`src/rtl/gemm_issue_ctrl_pkg.sv`:
```
// Shared types and default sizing for the GEMM issue controller and its request FIFO.
// The optional weight-reuse feature is selected in the top level with GEMM_WEIGHT_REUSE_EN.
package gemm_issue_ctrl_pkg;

    localparam int REGW             = 4;
    localparam int NREGS            = 1 << REGW;
    localparam int DEPTH_DEF        = 4;
    localparam int WLOAD_CYCLES_DEF = 4;
    localparam int MAX_OUTST_DEF    = 4;

    typedef struct packed {
        logic            new_weight;
        logic [REGW-1:0] rs1;
        logic [REGW-1:0] rs2;
        logic [REGW-1:0] rs3;
        logic [REGW-1:0] rd;
    } gemm_req_t;

    typedef enum logic [1:0] {
        IDLE  = 2'd0,
        RUN   = 2'd1,
        WLOAD = 2'd2
    } gemm_ictl_state_t;

endpackage

```
`src/rtl/gemm_req_fifo.sv`:
```
// Request FIFO for decoded GEMM ops: DEPTH entries (power of 2), synchronous reset,
// head entry read straight out of the storage registers.
module gemm_req_fifo
    import gemm_issue_ctrl_pkg::*;
#(
    parameter int DEPTH = DEPTH_DEF
) (
    input  logic                       clk,
    input  logic                       rst,
    input  logic                       push,
    input  gemm_req_t                  wdata,
    input  logic                       pop,
    output gemm_req_t                  head,
    output logic                       full,
    output logic                       empty,
    output logic [$clog2(DEPTH+1)-1:0] count
);

    localparam int AW = $clog2(DEPTH);
    localparam int CW = $clog2(DEPTH + 1);

    gemm_req_t        mem [DEPTH];
    logic [AW-1:0]    wr_ptr;
    logic [AW-1:0]    rd_ptr;
    logic [CW-1:0]    cnt;
    logic             do_push;
    logic             do_pop;

    assign full    = (cnt == CW'(DEPTH));
    assign empty   = (cnt == '0);
    assign count   = cnt;
    assign do_push = push && !full;
    assign do_pop  = pop && !empty;
    assign head    = mem[rd_ptr];

    // Storage array; contents need no reset because cnt decides what is valid.
    always_ff @(posedge clk) begin
        if (do_push) begin
            mem[wr_ptr] <= wdata;
        end
    end

    // Pointers and occupancy; full is taken from the registered count, so a pop never frees a slot in the same cycle.
    always_ff @(posedge clk) begin
        if (rst) begin
            wr_ptr <= '0;
            rd_ptr <= '0;
            cnt    <= '0;
        end else begin
            if (do_push) begin
                wr_ptr <= wr_ptr + 1'b1;
            end
            if (do_pop) begin
                rd_ptr <= rd_ptr + 1'b1;
            end
            case ({do_push, do_pop})
                2'b10:   cnt <= cnt + 1'b1;
                2'b01:   cnt <= cnt - 1'b1;
                default: cnt <= cnt;
            endcase
        end
    end

endmodule

```
`src/rtl/gemm_issue_ctrl.sv`:
```
// In-order issue scheduler in front of fu_gemm: buffers ops, blocks RAW/WAW hazards with a
// writeback-cleared scoreboard, limits ops in flight and stalls while the array loads weights.
// Optional feature: define GEMM_WEIGHT_REUSE_EN to skip reloading weights already in the array.
module gemm_issue_ctrl
    import gemm_issue_ctrl_pkg::*;
#(
    parameter int DEPTH        = DEPTH_DEF,
    parameter int WLOAD_CYCLES = WLOAD_CYCLES_DEF,
    parameter int MAX_OUTST    = MAX_OUTST_DEF
) (
    input  logic                           CLK,
    input  logic                           RST,
    input  logic                           req_valid,
    output logic                           req_ready,
    input  logic                           req_new_weight,
    input  logic [REGW-1:0]                req_rs1,
    input  logic [REGW-1:0]                req_rs2,
    input  logic [REGW-1:0]                req_rs3,
    input  logic [REGW-1:0]                req_rd,
    input  logic                           array_ready,
    input  logic                           wb_valid,
    input  logic [REGW-1:0]                wb_rd,
    output logic                           gemm_enable,
    output logic                           new_weight_out,
    output logic [REGW-1:0]                rs1_out,
    output logic [REGW-1:0]                rs2_out,
    output logic [REGW-1:0]                rs3_out,
    output logic [REGW-1:0]                rd_out,
    output logic [$clog2(MAX_OUTST+1)-1:0] outst_cnt,
    output logic                           busy
);

    localparam int OCW = $clog2(MAX_OUTST + 1);
    localparam int WLW = $clog2(WLOAD_CYCLES + 1);
    localparam int CW  = $clog2(DEPTH + 1);
    // The pulse cycle of the loading op is the first busy cycle, so the counter covers the remaining ones.
    localparam logic [WLW-1:0] WL_LOAD = WLW'(WLOAD_CYCLES - 1);

    gemm_ictl_state_t state;
    gemm_ictl_state_t state_next;

    gemm_req_t        head;
    logic             fifo_full;
    logic             fifo_empty;
    logic [CW-1:0]    fifo_count;
    logic             push;

    logic [NREGS-1:0] sb;
    logic [NREGS-1:0] sb_eff;
    logic [NREGS-1:0] wb_mask;
    logic             wb_hit;
    logic             hazard;
    logic             issue;
    logic             nw_eff;
    logic             load_weight;
    logic             will_have;
    logic [WLW-1:0]   wl_cnt;

    assign req_ready = !fifo_full;
    assign push      = req_valid && !fifo_full;
    assign wb_hit    = wb_valid && sb[wb_rd];
    assign busy      = !fifo_empty || (outst_cnt != '0) || (wl_cnt != '0);

    gemm_req_fifo #(
        .DEPTH (DEPTH)
    ) u_fifo (
        .clk   (CLK),
        .rst   (RST),
        .push  (push),
        .wdata ('{new_weight: req_new_weight, rs1: req_rs1, rs2: req_rs2, rs3: req_rs3, rd: req_rd}),
        .pop   (issue),
        .head  (head),
        .full  (fifo_full),
        .empty (fifo_empty),
        .count (fifo_count)
    );

`ifdef GEMM_WEIGHT_REUSE_EN
    logic [REGW-1:0] last_w_reg;
    logic            last_w_valid;

    assign nw_eff = head.new_weight && !(last_w_valid && (head.rs2 == last_w_reg));

    // Remember which register the array's weights came from; overwriting that register invalidates it.
    always_ff @(posedge CLK) begin
        if (RST) begin
            last_w_reg   <= '0;
            last_w_valid <= 1'b0;
        end else if (issue) begin
            if (nw_eff) begin
                last_w_reg   <= head.rs2;
                last_w_valid <= (head.rd != head.rs2);
            end else if (head.rd == last_w_reg) begin
                last_w_valid <= 1'b0;
            end
        end
    end
`else
    assign nw_eff = head.new_weight;
`endif

    // Hazard check: a writeback arriving this cycle already releases its register.
    always_comb begin
        wb_mask = '0;
        if (wb_hit) begin
            wb_mask[wb_rd] = 1'b1;
        end
        sb_eff = sb & ~wb_mask;
        hazard = sb_eff[head.rs1] || sb_eff[head.rs2] || sb_eff[head.rs3] || sb_eff[head.rd];
    end

    // Issue decision and next FSM state; a head arriving while IDLE may issue in its first cycle.
    always_comb begin
        issue       = 1'b0;
        load_weight = 1'b0;
        state_next  = state;
        if (!fifo_empty && (state != WLOAD) && (wl_cnt == '0) && array_ready &&
            (outst_cnt < OCW'(MAX_OUTST)) && !hazard) begin
            issue = 1'b1;
        end
        if (issue && nw_eff && (WL_LOAD != '0)) begin
            load_weight = 1'b1;
        end
        will_have = push || (fifo_count > CW'(1)) || ((fifo_count == CW'(1)) && !issue);
        if (load_weight) begin
            state_next = WLOAD;
        end else if (wl_cnt > WLW'(1)) begin
            state_next = WLOAD;
        end else if (will_have) begin
            state_next = RUN;
        end else begin
            state_next = IDLE;
        end
    end

    // FSM state register.
    always_ff @(posedge CLK) begin
        if (RST) begin
            state <= IDLE;
        end else begin
            state <= state_next;
        end
    end

    // Weight-load countdown; issue stays blocked until it reaches zero.
    always_ff @(posedge CLK) begin
        if (RST) begin
            wl_cnt <= '0;
        end else if (load_weight) begin
            wl_cnt <= WL_LOAD;
        end else if (wl_cnt != '0) begin
            wl_cnt <= wl_cnt - 1'b1;
        end
    end

    // Scoreboard: the set from an issue is written last so it wins over a same-cycle clear.
    always_ff @(posedge CLK) begin
        if (RST) begin
            sb <= '0;
        end else begin
            if (wb_hit) begin
                sb[wb_rd] <= 1'b0;
            end
            if (issue) begin
                sb[head.rd] <= 1'b1;
            end
        end
    end

    // In-flight count tracks the number of set scoreboard bits, so it cannot wrap.
    always_ff @(posedge CLK) begin
        if (RST) begin
            outst_cnt <= '0;
        end else begin
            case ({issue, wb_hit})
                2'b10:   outst_cnt <= outst_cnt + 1'b1;
                2'b01:   outst_cnt <= outst_cnt - 1'b1;
                default: outst_cnt <= outst_cnt;
            endcase
        end
    end

    // Registered issue outputs; operands are zeroed whenever nothing issues.
    always_ff @(posedge CLK) begin
        if (RST) begin
            gemm_enable    <= 1'b0;
            new_weight_out <= 1'b0;
            rs1_out        <= '0;
            rs2_out        <= '0;
            rs3_out        <= '0;
            rd_out         <= '0;
        end else begin
            gemm_enable    <= issue;
            new_weight_out <= issue && nw_eff;
            rs1_out        <= issue ? head.rs1 : '0;
            rs2_out        <= issue ? head.rs2 : '0;
            rs3_out        <= issue ? head.rs3 : '0;
            rd_out         <= issue ? head.rd  : '0;
        end
    end

endmodule

```
`config.mk`:
```
export PLATFORM = asap7
export DESIGN_NAME = gemm_issue_ctrl
export DESIGN_NICKNAME = d
export VERILOG_FILES = /design/src/rtl/gemm_issue_ctrl_pkg.sv /design/src/rtl/gemm_req_fifo.sv /design/src/rtl/gemm_issue_ctrl.sv
export SDC_FILE = /design/constraint.sdc
export NUM_CORES = 1
export LEC_CHECK = 0
export CAP_MARGIN = 20
export CORE_MARGIN = 0.5
export CORE_UTILIZATION = 58
export CORNER = TC
export DETAILED_ROUTE_END_ITERATION = 8
export DONT_BUFFER_PORTS = 1
export PLACE_DENSITY_LB_ADDON = 0.08
export SKIP_CTS_REPAIR_TIMING = 1
export SYNTH_ARGS = -nofsm -noshare
export SYNTH_HDL_FRONTEND = slang
export SYNTH_SLANG_ARGS = --single-unit
export TNS_END_PERCENT = 30
```
`constraint.sdc`:
```
# times in ps, capacitances in fF
create_clock -name CLK -period 415 [get_ports CLK]
set_input_delay 62.25 -clock CLK [delete_from_list [all_inputs] [get_ports CLK]]
set_output_delay 62.25 -clock CLK [all_outputs]
set_load 2 [all_outputs]
```
==> reports/summary.md, run 1 <==
The run finished, with violations left. The checks that failed: negative setup slack. For the clock network latency to the later pin of the worst-skew pair, the log shows 84 ps. The core region is 171 um2.

In the layout the commonest cells are DFFHQNx1, AO21x1, NOR2x1. 0 antenna diodes ended up in the layout. The min-delay analysis places its worst path in the category input port to flop. For this design the top-level I/O count stands at 49.

The final number of max-transition violations was 0. Sequential share of the synthesized area: 0.341. At the pin with the least slew margin, the transition time is 213 ps. M2 wire length: 829 um.

Data on the critical path arrives at its endpoint at 522 ps. The period utilization is 1.08. The total via count after detailed routing is 7,627, and the synthesized area divided by synthesized cell count is 0.128 um2.

In the routed design, unresolved DRC markers number 0. The share of post-route cells with drive strength above 1 was 0.378; the routability-driven placement congestion ratio was 0.599. The run gives 106 um2 as the cell area reported after detailed placement.

For the post-route worst setup slack, the log shows -31.8 ps. Measured along the x axis, the die boundary spans 14.2 um. Detailed placement finished with a half-perimeter wire length of 1.55 mm.

The smallest clock period supported by the final layout is computed as 447 ps. The logs give 48 for the placement row count and 0.335 for the worst max-slew margin expressed relative to the limit. The logs give 17 for the number of buffers added by the clock tree synthesis step and 819 for the filler cell count. The detailed-route vias per instance works out to 7.67. The count of endpoints failing hold in the final timing report came out at 0. The logs give 110 nW for the static leakage and 0.129 for the global-route total usage across every layer. The setup path with the least slack is of type flop to flop. After routing the design area is 118 um2.

Before antenna repair, the detailed router went through 4 iterations. The tools report the number of global-route vias before repair as 6,594. Walking the worst path, the cells encountered are BUFx6f > BUFx12f > NAND2x2 > OA211x2 > AO21x1 > BUFx6f > AO211x2 > AO33x2 > OR5x1 > OR3x2 > OA221x2 > AO21x2. Setup repair after global routing could not meet its margin everywhere. Synthesis produced 793 cells.

The max-capacitance violation count was 0. The first global-routing pass estimated 3.26 mm of wire. The library cell used most frequently in the layout, excluding fill and tap cells, is DFFHQNx1. The worst clock skew on the final layout is 6.67 ps. The synthesis-stage register bit count came out at 119. The worst-path cell with the longest stage delay was DFFHQNx2. The clock net in this run drives a total of 119 sinks. Library cell used as clock root buffer: BUFx4. The buffer depth of the longest clock path was 2. STA classifies the critical path startpoint as a flop. The worst-case vdd ir drop came out at 4810 uV.

The starting density of the core came out at 0.596. The category of the worst setup path capture point is a flop. The number of I/O port buffers was 0; the largest net degree at the start of global routing was 35. The floorplan step defined a die boundary enclosing 203 um2. The share of synthesized registers carrying an async set or reset was 0; the cell area after technology mapping was 102 um2. The M4 routed wirelength is 212 um, and the delay of the slowest critical-path stage is 60 ps. The power density relative to cell area was 15,600 mW/mm2. At the end of the flow, the number of nets in the layout was 912. For this run the aggregate overflow at the end of global routing stands at 0. After clock tree synthesis, the clock-pin slew on the worst setup and hold paths is 15 ps.

The post-placement worst setup slack is -41.0 ps, and the yosys synthesis warning count is 1. The run gives 1.11 mm as the sum of M3 wire segment lengths after detailed routing. In this design, the critical path's most frequently occurring cell is BUFx6f. The die is 14.2 um tall. After detailed routing, the average wire length per cell comes to 2.23 um.

Deepest level of the CTS H-tree: 4. The most used flip-flop cell after synthesis is DFFHQNx1. For the required time of the worst setup path, the log shows 490 ps.

The distinct cell type count of the synthesized netlist came out at 45. TritonCTS built the clock tree. After the first detailed-routing iteration, the DRC count stood at 223. The routed design has 2.22 mm of wire. Compared with the post-synthesis result, the final layout area differs by 16.2%.

Timing would allow up to 2240 MHz. The detail route stage leaves a number of antenna-violating nets equal to 0. The post-synthesis net count is 819, and the number of setup violations in the final report is 47. After routing, the total negative slack on setup checks comes to -928 ps.

The maximum net fanout on the critical path works out to 7.
critical path, delay by kind of cell, from the launching register on:
| kind | cells | cell delay, ps |
|---|---|---|
| flops | 1 | 60 |
| compound gates | 6 | 199 |
| buf+inv | 3 | 65 |
| simple gates | 3 | 109 |
kinds of logic (layout without fill, tap and decap cells):
family	after synthesis	count (layout)	synth area share
AND/OR/NAND/NOR	291	291	0.271
AO/OA/AOI/OAI	243	247	0.288
buffers and inverters	135	237	0.0926
flip-flops	119	119	0.341
XOR/XNOR	5	5	0.00802
metrics by stage:
step,hold WS [ps],util,cells,power (W)
floorplan,54.1,-,793,0.00120
global placement,55.5,0.622,905,0.00131
detailed placement,56.2,0.622,905,0.00132
CTS,-29.0,0.659,937,0.00176
global route,0.0672,0.692,995,0.00189
finish,5.27,0.692,995,0.00184
area by class of cell:
type / count / area (um2) / share of cell area
multi-input combinational: 543 / 58.6 / 0.496
clock inverter: 5 / 0.481 / 0.00407
sequential: 119 / 34.7 / 0.294
tap: 96 / 2.80 / 0.0237
clock buffer: 27 / 5.82 / 0.0492
inverter: 77 / 3.43 / 0.0290
timing repair buffer: 128 / 12.4 / 0.105
state kept, by name, indices dropped and copies added (netlist names), 3 cells and up, named ones only:
register and cells:
rs2_out 4, outst_cnt 3, sb 16, rs3_out 4, u_fifo.count 3, wl_cnt 3
u_fifo.mem 68, rd_out 4, rs1_out 4
report_power, final:
group          leakage [nW]  switching [W]  internal, W  total, W
combinational          73.3       0.000383     0.000410  0.000793
sequential             26.9      0.0000814     0.000516  0.000597
clock                  9.37       0.000152     0.000300  0.000452
path summary, 6_finish.rpt:
check                  start                to  slack (ps)  depth (start not counted)
setup / recovery        flop   u_fifo.count[1]         -32                         12
hold / removal    req_rs2[1]  u_fifo.mem[2][9]           5                          2
setup reg to reg        flop   u_fifo.count[1]         -32                         12
hold reg to reg    wl_cnt[2]         wl_cnt[2]          58                          1
synthesized netlist by cell type (10+ instances only):
cell type    n  area [um2]
AND3x1      35        3.06
OR3x1       26        2.27
OA21x2      33        3.37
AND2x2      27        2.36
NOR2x1      80        7.00
BUFx2       31        2.26
NAND2x1     41        3.59
AND4x1      12        1.22
NOR3x1      12        1.92
INVx1       74        3.24
OR2x2       20        1.75
AOI21x1     10        1.17
AO211x2     14        3.27
OAI21x1     15        1.75
OA211x2     47        5.48
DFFHQNx1   119        34.7
AO21x1      84        7.35
OR4x1       17        1.74
AOI211x1    18        3.15
routing by layer:
metal  GRT usage  share of wire  vias up
M1             -              -     2989
M2         0.289           0.37     4058
M3         0.265           0.50      504
M4        0.0380          0.096       76
M5        0.0345          0.029        0
M6             0              0        0
M7             0              0        -
Power figures use the tool's default switching activity.
==> run 2, diff against run 1 <==
==> constraint.sdc (replaced) <==
# times in ps, capacitances in fF
create_clock -name CLK -period 415 [get_ports CLK]
set_input_delay 83 -clock CLK [delete_from_list [all_inputs] [get_ports CLK]]
set_output_delay 83 -clock CLK [all_outputs]
set_load 2 [all_outputs]
==> run 2 against run 1 <==
Power down 4.2%; highest routed layer unchanged; sequential cell count unchanged; via count down 0.64%; count of clock-buffer cells in the layout down 4; critical path depth down 1; design area down 0.94%; core utilization down 0.65 points; the flow still finishes with violations (negative setup slack); largest cell class unchanged.
==> reports/summary.md, run 2 (synthesized netlist as in run 1, its figures left out) <==
Summed over all nets, wire length on M4 after detailed routing comes to 187 um. The repair_antennas step left the layout with diodes totalling 0. TritonCTS built the clock tree.

Dividing the detail-routed via count by the number of cells gives 7.68. Dividing the detail-routed wire length by the instance count gives 2.25 um. The share of post-route cells with drive strength above 1 came out at 0.371.

The floorplan step defined a core boundary enclosing 171 um2. The number of I/O port buffers came out at 0. The final layout contains 904 nets. The tools report the detailed-placement wirelength estimate as 1.58 mm.

The library cell used most frequently in the layout, excluding fill and tap cells, is DFFHQNx1. Setup repair after global routing could not meet its margin everywhere. The clock tree synthesis step divided the H-tree into 4 levels. Data on the critical path is required at its endpoint by 493 ps. The number of setup violations in the final report is 43, and the clock-pin slew on the worst setup and hold paths is 16 ps. The tightest min-delay check is of the input port to flop type. The minimum clock period after layout was 441 ps; the length of the first detailed-routing pass in iterations was 4. The area overhead of the layout relative to synthesis is 15.1%. The tools report the final number of max-transition violations as 0.

The run finished, with violations left. For the number of global-route vias before repair, the log shows 6,805. STA classifies the critical path endpoint as a flop. The starting density of the core was 0.596; the count of endpoints failing hold in the final timing report was 0. Summed over all layers, the global routing overflow is 0. The logs give 298 for the number of design-rule violations left by the first detailed-router iteration and 518 ps for the data arrival at the endpoint of the critical path.

Clock sink count: 119. Category of the most critical setup path: flop to flop. The register with the most flip-flops was u_fifo.mem. The M2 wire length was 844 um; the wire length of the first global-routing pass was 3.30 mm. Worst reg-to-reg setup slack: -26 ps. The checks that failed: negative setup slack.

The routability-driven placement congestion ratio is 0.595. The logs give 203 um2 for the die area and 5210 uV for the worst-case vdd ir drop. The tools report the clock network latency to the later pin of the worst-skew pair as 85 ps. The tools report the number of remaining DRC errors as 0. For the buffer depth of the longest clock path, the log shows 2. The fmax is 2270 MHz. Clock tree synthesis selected as its root buffer the cell BUFx4.

Post-route worst setup slack: -25.7 ps. The power density relative to cell area was 15,100 mW/mm2. In the layout the commonest cells are DFFHQNx1, AO21x1, NOR2x1. The register with the most flip-flops in the layout has 68 of them. For the final database, setup skew stands at 7.28 ps.

The die is 14.2 um tall. Post-layout utilization of the core: 0.686. The tools report the launching element type of the critical path as a flop.

In the final layout, the registers with the most flip-flops are u_fifo.mem x68, sb x16. The tools report the global-route total usage across every layer as 0.130. The logs give 0 for the number of routed nets with antenna violations and 49 for the I/O pin count. TritonCTS created 17 clock buffers.

The period utilization is 1.06. The post-placement worst setup slack was -21.1 ps. For the largest net degree at the start of global routing, the log shows 35. For the total via count after detailed routing, the log shows 7,578. After detailed routing, the M3 layer carries 1.12 mm of wire.

The final layout contains routed wiring with a total length of 2.22 mm. The floorplan step set the die width to 14.2 um. After floorplanning, the core was divided into 48 placement rows. The transition time at the pin with the least slew margin is 125 ps. The analysis attributes to cell leakage a power of 108 nW. The max-capacitance violation count was 0; the maximum net fanout on the critical path was 7.

The worst max-slew margin expressed relative to the limit was 0.610.
run 2: metal layers:
metal,global-route usage,share of wire,up-vias
M4,0.0306,0.084,73
M3,0.269,0.50,445
M5,0.0360,0.034,0
M2,0.297,0.38,4084
M7,0,0,-
M6,0,0,0
M1,-,-,2976
run 2: area by class of cell:
| class | count | area, um2 |
|---|---|---|
| repair buffers | 118 | 11.6 |
| inverters | 77 | 3.44 |
| clock buffers | 23 | 4.52 |
| well taps | 96 | 2.80 |
| clock inverters | 9 | 1.15 |
| fillers | 826 | 53.6 |
| multi-input cells | 545 | 58.9 |
| flip-flops and latches | 119 | 34.7 |
run 2: where the power goes:
group          internal (W)  switching, W
Combinational      0.000392      0.000382
Sequential         0.000515     0.0000805
Clock              0.000237      0.000160
Total               0.00114      0.000622
run 2: stage by stage:
| step | power (W) | hold slack, ps | cells | setup TNS [ps] | cell area, um2 |
|---|---|---|---|---|---|
| after floorplan | 0.00120 | 54.1 | 793 | -202 | 103 |
| after CTS | 0.00172 | -9.14 | 948 | -711 | 113 |
| after global placement | 0.00132 | 55.2 | 916 | -498 | 108 |
| after global routing | 0.00182 | 0.169 | 987 | -892 | 117 |
| after detailed placement | 0.00133 | 56.3 | 916 | -631 | 108 |
| final | 0.00177 | 3.53 | 987 | -632 | 117 |
run 2: path summary, 6_finish.rpt:
| check | start | end | cells after the start |
|---|---|---|---|
| worst min-delay path | req_rd[2] | u_fifo.mem[2][2] | 1 |
| worst max-delay path | flop | u_fifo.count[1] | 11 |
| worst max register to register | flop | u_fifo.count[1] | 11 |
| worst min register to register | u_fifo.mem[3][7] | u_fifo.mem[3][7] | 2 |
run 2: critical path, cell delays in order (launching register included):
cell and delay (ps):
DFFHQNx2 65, BUFx6f 28, NAND2x1 18, OA211x2 44
NOR2x2 22, BUFx6f 25, AO211x2 26, AO33x2 40
OR5x1 48, OR3x2 49, OA221x2 40, AO21x2 25
==> run 3, diff against run 2 <==
CORE_UTILIZATION = 57   (was 58)
SYNTH_HIERARCHICAL = 1   (was unset)
SYNTH_MINIMUM_KEEP_SIZE = 0   (was unset)
==> run 3 against run 2 <==
The run still ends with negative setup slack unresolved; first-iteration DRC count fell by 39%; sequential cell count did not move; sequential share of layout area rose by 1.6 points.
==> reports/summary.md, run 3 <==
The tools report the detailed-placement wirelength estimate as 1.50 mm. In the detailed route, the total length drawn on M4 is 265 um. The repair_antennas step left the layout with diodes totalling 0. For the number of remaining DRC errors, the log shows 0. Routability-driven placement finished with a final weighted congestion of 0.590. The final reports fail on negative setup slack.

The buffer depth of the longest clock path came out at 2. For this block, wires on M2 add up to 758 um. The required time of the worst setup path came out at 495 ps.

The post-synthesis net count was 816. The tool flagged a number of max-cap violations equal to 0. The commonest cells after synthesis are INVx1, DFFHQNx1, AND3x1.

The minimum clock period after layout came out at 523 ps. I/O pin count: 49. The yosys synthesis warning count is 33.

For the deepest level of the CTS H-tree, the log shows 4. The share of Yosys cell area claimed by the top area cell type was 0.365; the proportion of power drawn by the clock network was 0.310. The clock-pin slew on the worst setup and hold paths is 15 ps, and the cell area after technology mapping is 95.1 um2.

The area of the core is 163 um2. The largest single stage delay on the critical path is 62 ps. The floorplan step defined a die boundary enclosing 194 um2. The post-placement cell count came out at 944. The dominant cell type by area after synthesis was DFFHQNx1. Entering global routing, the biggest net connects 36 pins. The worst max-slew margin expressed relative to the limit is 0.445, and the fmax is 1910 MHz. The share of the synthesized netlist area taken by xor and xnor gates is 0.00858. The tools report the internal power as 0.000995 W.

The routed length per placed instance works out to 2.12 um. Setup violations remaining at the end of the flow were counted as 48. The number of cells on the worst reg-to-reg path is 15. The period utilization is 1.26.

The post-route worst setup slack is -108 ps, and the data arrival at the endpoint of the critical path is 603 ps. The number of routed nets with antenna violations was 0. The final number of max-transition violations was 0; the transition time at the pin with the least slew margin was 178 ps. The initialized floorplan defines 47 standard-cell rows. The tools report the library cell used as clock root buffer as BUFx4.

In this run, synthesis produced a sequential element count of 119. The worst setup path is captured at a flop. The launching element type of the critical path is a flop. The relative contribution of combinational cells to total power was 0.312. The switching share of power is 0.280.

The starting density of the core is 0.583, and the number of I/O port buffers is 0. Counting the buffers created by CTS gives 17. Leading cell type in the layout, fill and taps excluded: INVx1.

The total via count after detailed routing came out at 7,544. The register with the most flip-flops in the layout has 68 of them. Sequential share of the synthesized area: 0.365.

After synthesis, the largest family of logic cells by area is simple AND/OR/NAND/NOR gates. Summed over all nets, the switching power comes to 0.000387 W. The tools report the sum of routed wire length over all layers as 2.11 mm. Relative contribution of sequential cells to total power: 0.378. The share of synthesized cell area in and, or, nand and nor gates is 0.261. The run finished, with violations left. The tools report the worst-case vdd ir drop as 3860 uV. For the count of endpoints failing hold in the final timing report, the log shows 0. The tools report the worst clock skew on the final layout as 5.82 ps. The clock sink count came out at 119. In this run the power density over the cells is 12,400 mW/mm2. Setup repair after global routing could not meet its margin everywhere. The run gives 1.02 mm as the sum of M3 wire segment lengths after detailed routing. In the final layout, the registers with the most flip-flops are u_fifo/mem x68, sb x16. In the layout the commonest cells are INVx1, DFFHQNx1, BUFx3.

The flip-flop cell with the highest count after synthesis was DFFHQNx1. The worst-path cell with the longest stage delay was DFFHQNx2. In this run the mean area of a mapped cell was 0.120 um2. The worst reg-to-reg setup slack was -108 ps. The share of post-route cells with drive strength above 1 was 0.387; the number of cells traversed by the worst hold path was 1. Adder-cell area share of the yosys netlist: 0. In this run the worst hold path is classified as input port to flop. Share of the synthesized area in compound gates (AO/OA/AOI/OAI): 0.255. The run gives 0.682 as the post-layout utilization of the core. The critical path is of the flop to flop type.

The startpoint identified for the worst hold timing path is req_rs1[0]. At the end of the flow, the number of nets in the layout was 913. The endpoint identified for the worst register-to-register timing path is u_fifo/rd_ptr[1]. In this run, the number of DRC markers left after iteration 0 of detailed routing was 183.

The number of standard cells after synthesis is 790, and the share of synthesized registers carrying an async set or reset is 0. Total congestion overflow after global routing: 0. The first detailed-routing pass ran for 4 iterations. The later pin in the worst-skew pair is clocked with a latency of 84 ps. The detailed-route vias per instance works out to 7.60.

The maximum net fanout on the critical path works out to 7. The wire length of the first global-routing pass was 3.26 mm. The most common cell in the netlist is INVx1. Ranked by total cell area, the synthesized netlist is headed by DFFHQNx1, AND3x1, OA211x2. The number of global-route vias before repair is 6,749, and the area overhead of the layout relative to synthesis is 16.8%. The global-route total usage across every layer is 0.131. The path with the worst hold slack has its endpoint at u_fifo/mem[0][12].

The floorplan step set the die width to 13.9 um. The static leakage is 108 nW. Register with the most flip-flops: u_fifo/mem. The floorplan step set the die height to 13.9 um.

The number of different library cells used by synthesis comes to 43. TritonCTS built the clock tree. The signal on the critical path passes through BUFx6f > BUFx6f > NAND2x1 > OA211x2 > AO21x2 > AND2x4 > OA211x2 > OR4x1 > AO222x2 > OR5x1 > NOR2x2 > INVx4 > OR3x1 > XOR2x1 > AND2x4.

The finished layout holds 993 standard cells, fillers aside.
run 3: stage by stage:
step	instance area [um2]	setup WS (ps)	hold WS [ps]	total power (W)	TNS [ps]
after floorplan	95.5	-134	58.4	0.000841	-3778
after global placement	103	-106	62.4	0.000941	-4252
after detailed placement	103	-112	62.7	0.000945	-4494
after CTS	109	-110	-7.25	0.00137	-4482
after global routing	111	-114	0.0173	0.00142	-4419
final	111	-108	4.38	0.00138	-4168
run 3: logic make-up (layout without fill, tap and decap cells):
group	count (synthesis)	count (layout)
simple gates	270	270
compound gates	223	223
buf+inv	173	282
flops	119	119
xor+xnor	5	5
run 3: cell type report:
cell class	count	area, um2
fill	880	51.9
multi-input combinational	498	50.2
sequential	119	34.7
timing repair buffer	127	12.0
inverter	124	5.53
clock buffer	25	5.39
tap	94	2.74
clock inverter	6	0.539
run 3: critical path, delay by kind of cell (launching register included):
kind / cells / cell delay, ps
buffers and inverters: 3 / 55
AOI/OAI and AO/OA: 4 / 145
DFF: 1 / 62
and+or+nand+nor: 7 / 223
xor gates and xnor gates: 1 / 30
run 3: worst max-delay path by stage:
stage               startpoint                to  slack, ps  cells past startpoint
floorplan                 flop              flop       -134                     18
global placement          flop         wl_cnt[0]       -106                     12
detailed placement        flop         wl_cnt[0]       -112                     14
CTS                       flop         wl_cnt[0]       -110                     14
global route              flop              flop       -114                     15
finish                    flop  u_fifo/rd_ptr[1]       -108                     15
run 3: layer usage:
layer / part of all wire / track usage
M4: 0.13 / 0.0481
M2: 0.36 / 0.296
M6: 0 / 0
M7: 0 / 0
M3: 0.48 / 0.259
M5: 0.029 / 0.0372
run 3: power by group through the flow:
stage / Clock (W) / Sequential, W / Combinational (W)
global placement: 0 / 0.000532 / 0.000409
finish: 0.000429 / 0.000522 / 0.000431
floorplan: 0 / 0.000530 / 0.000310
global route: 0.000443 / 0.000526 / 0.000448
detailed placement: 0 / 0.000533 / 0.000412
CTS: 0.000431 / 0.000523 / 0.000414
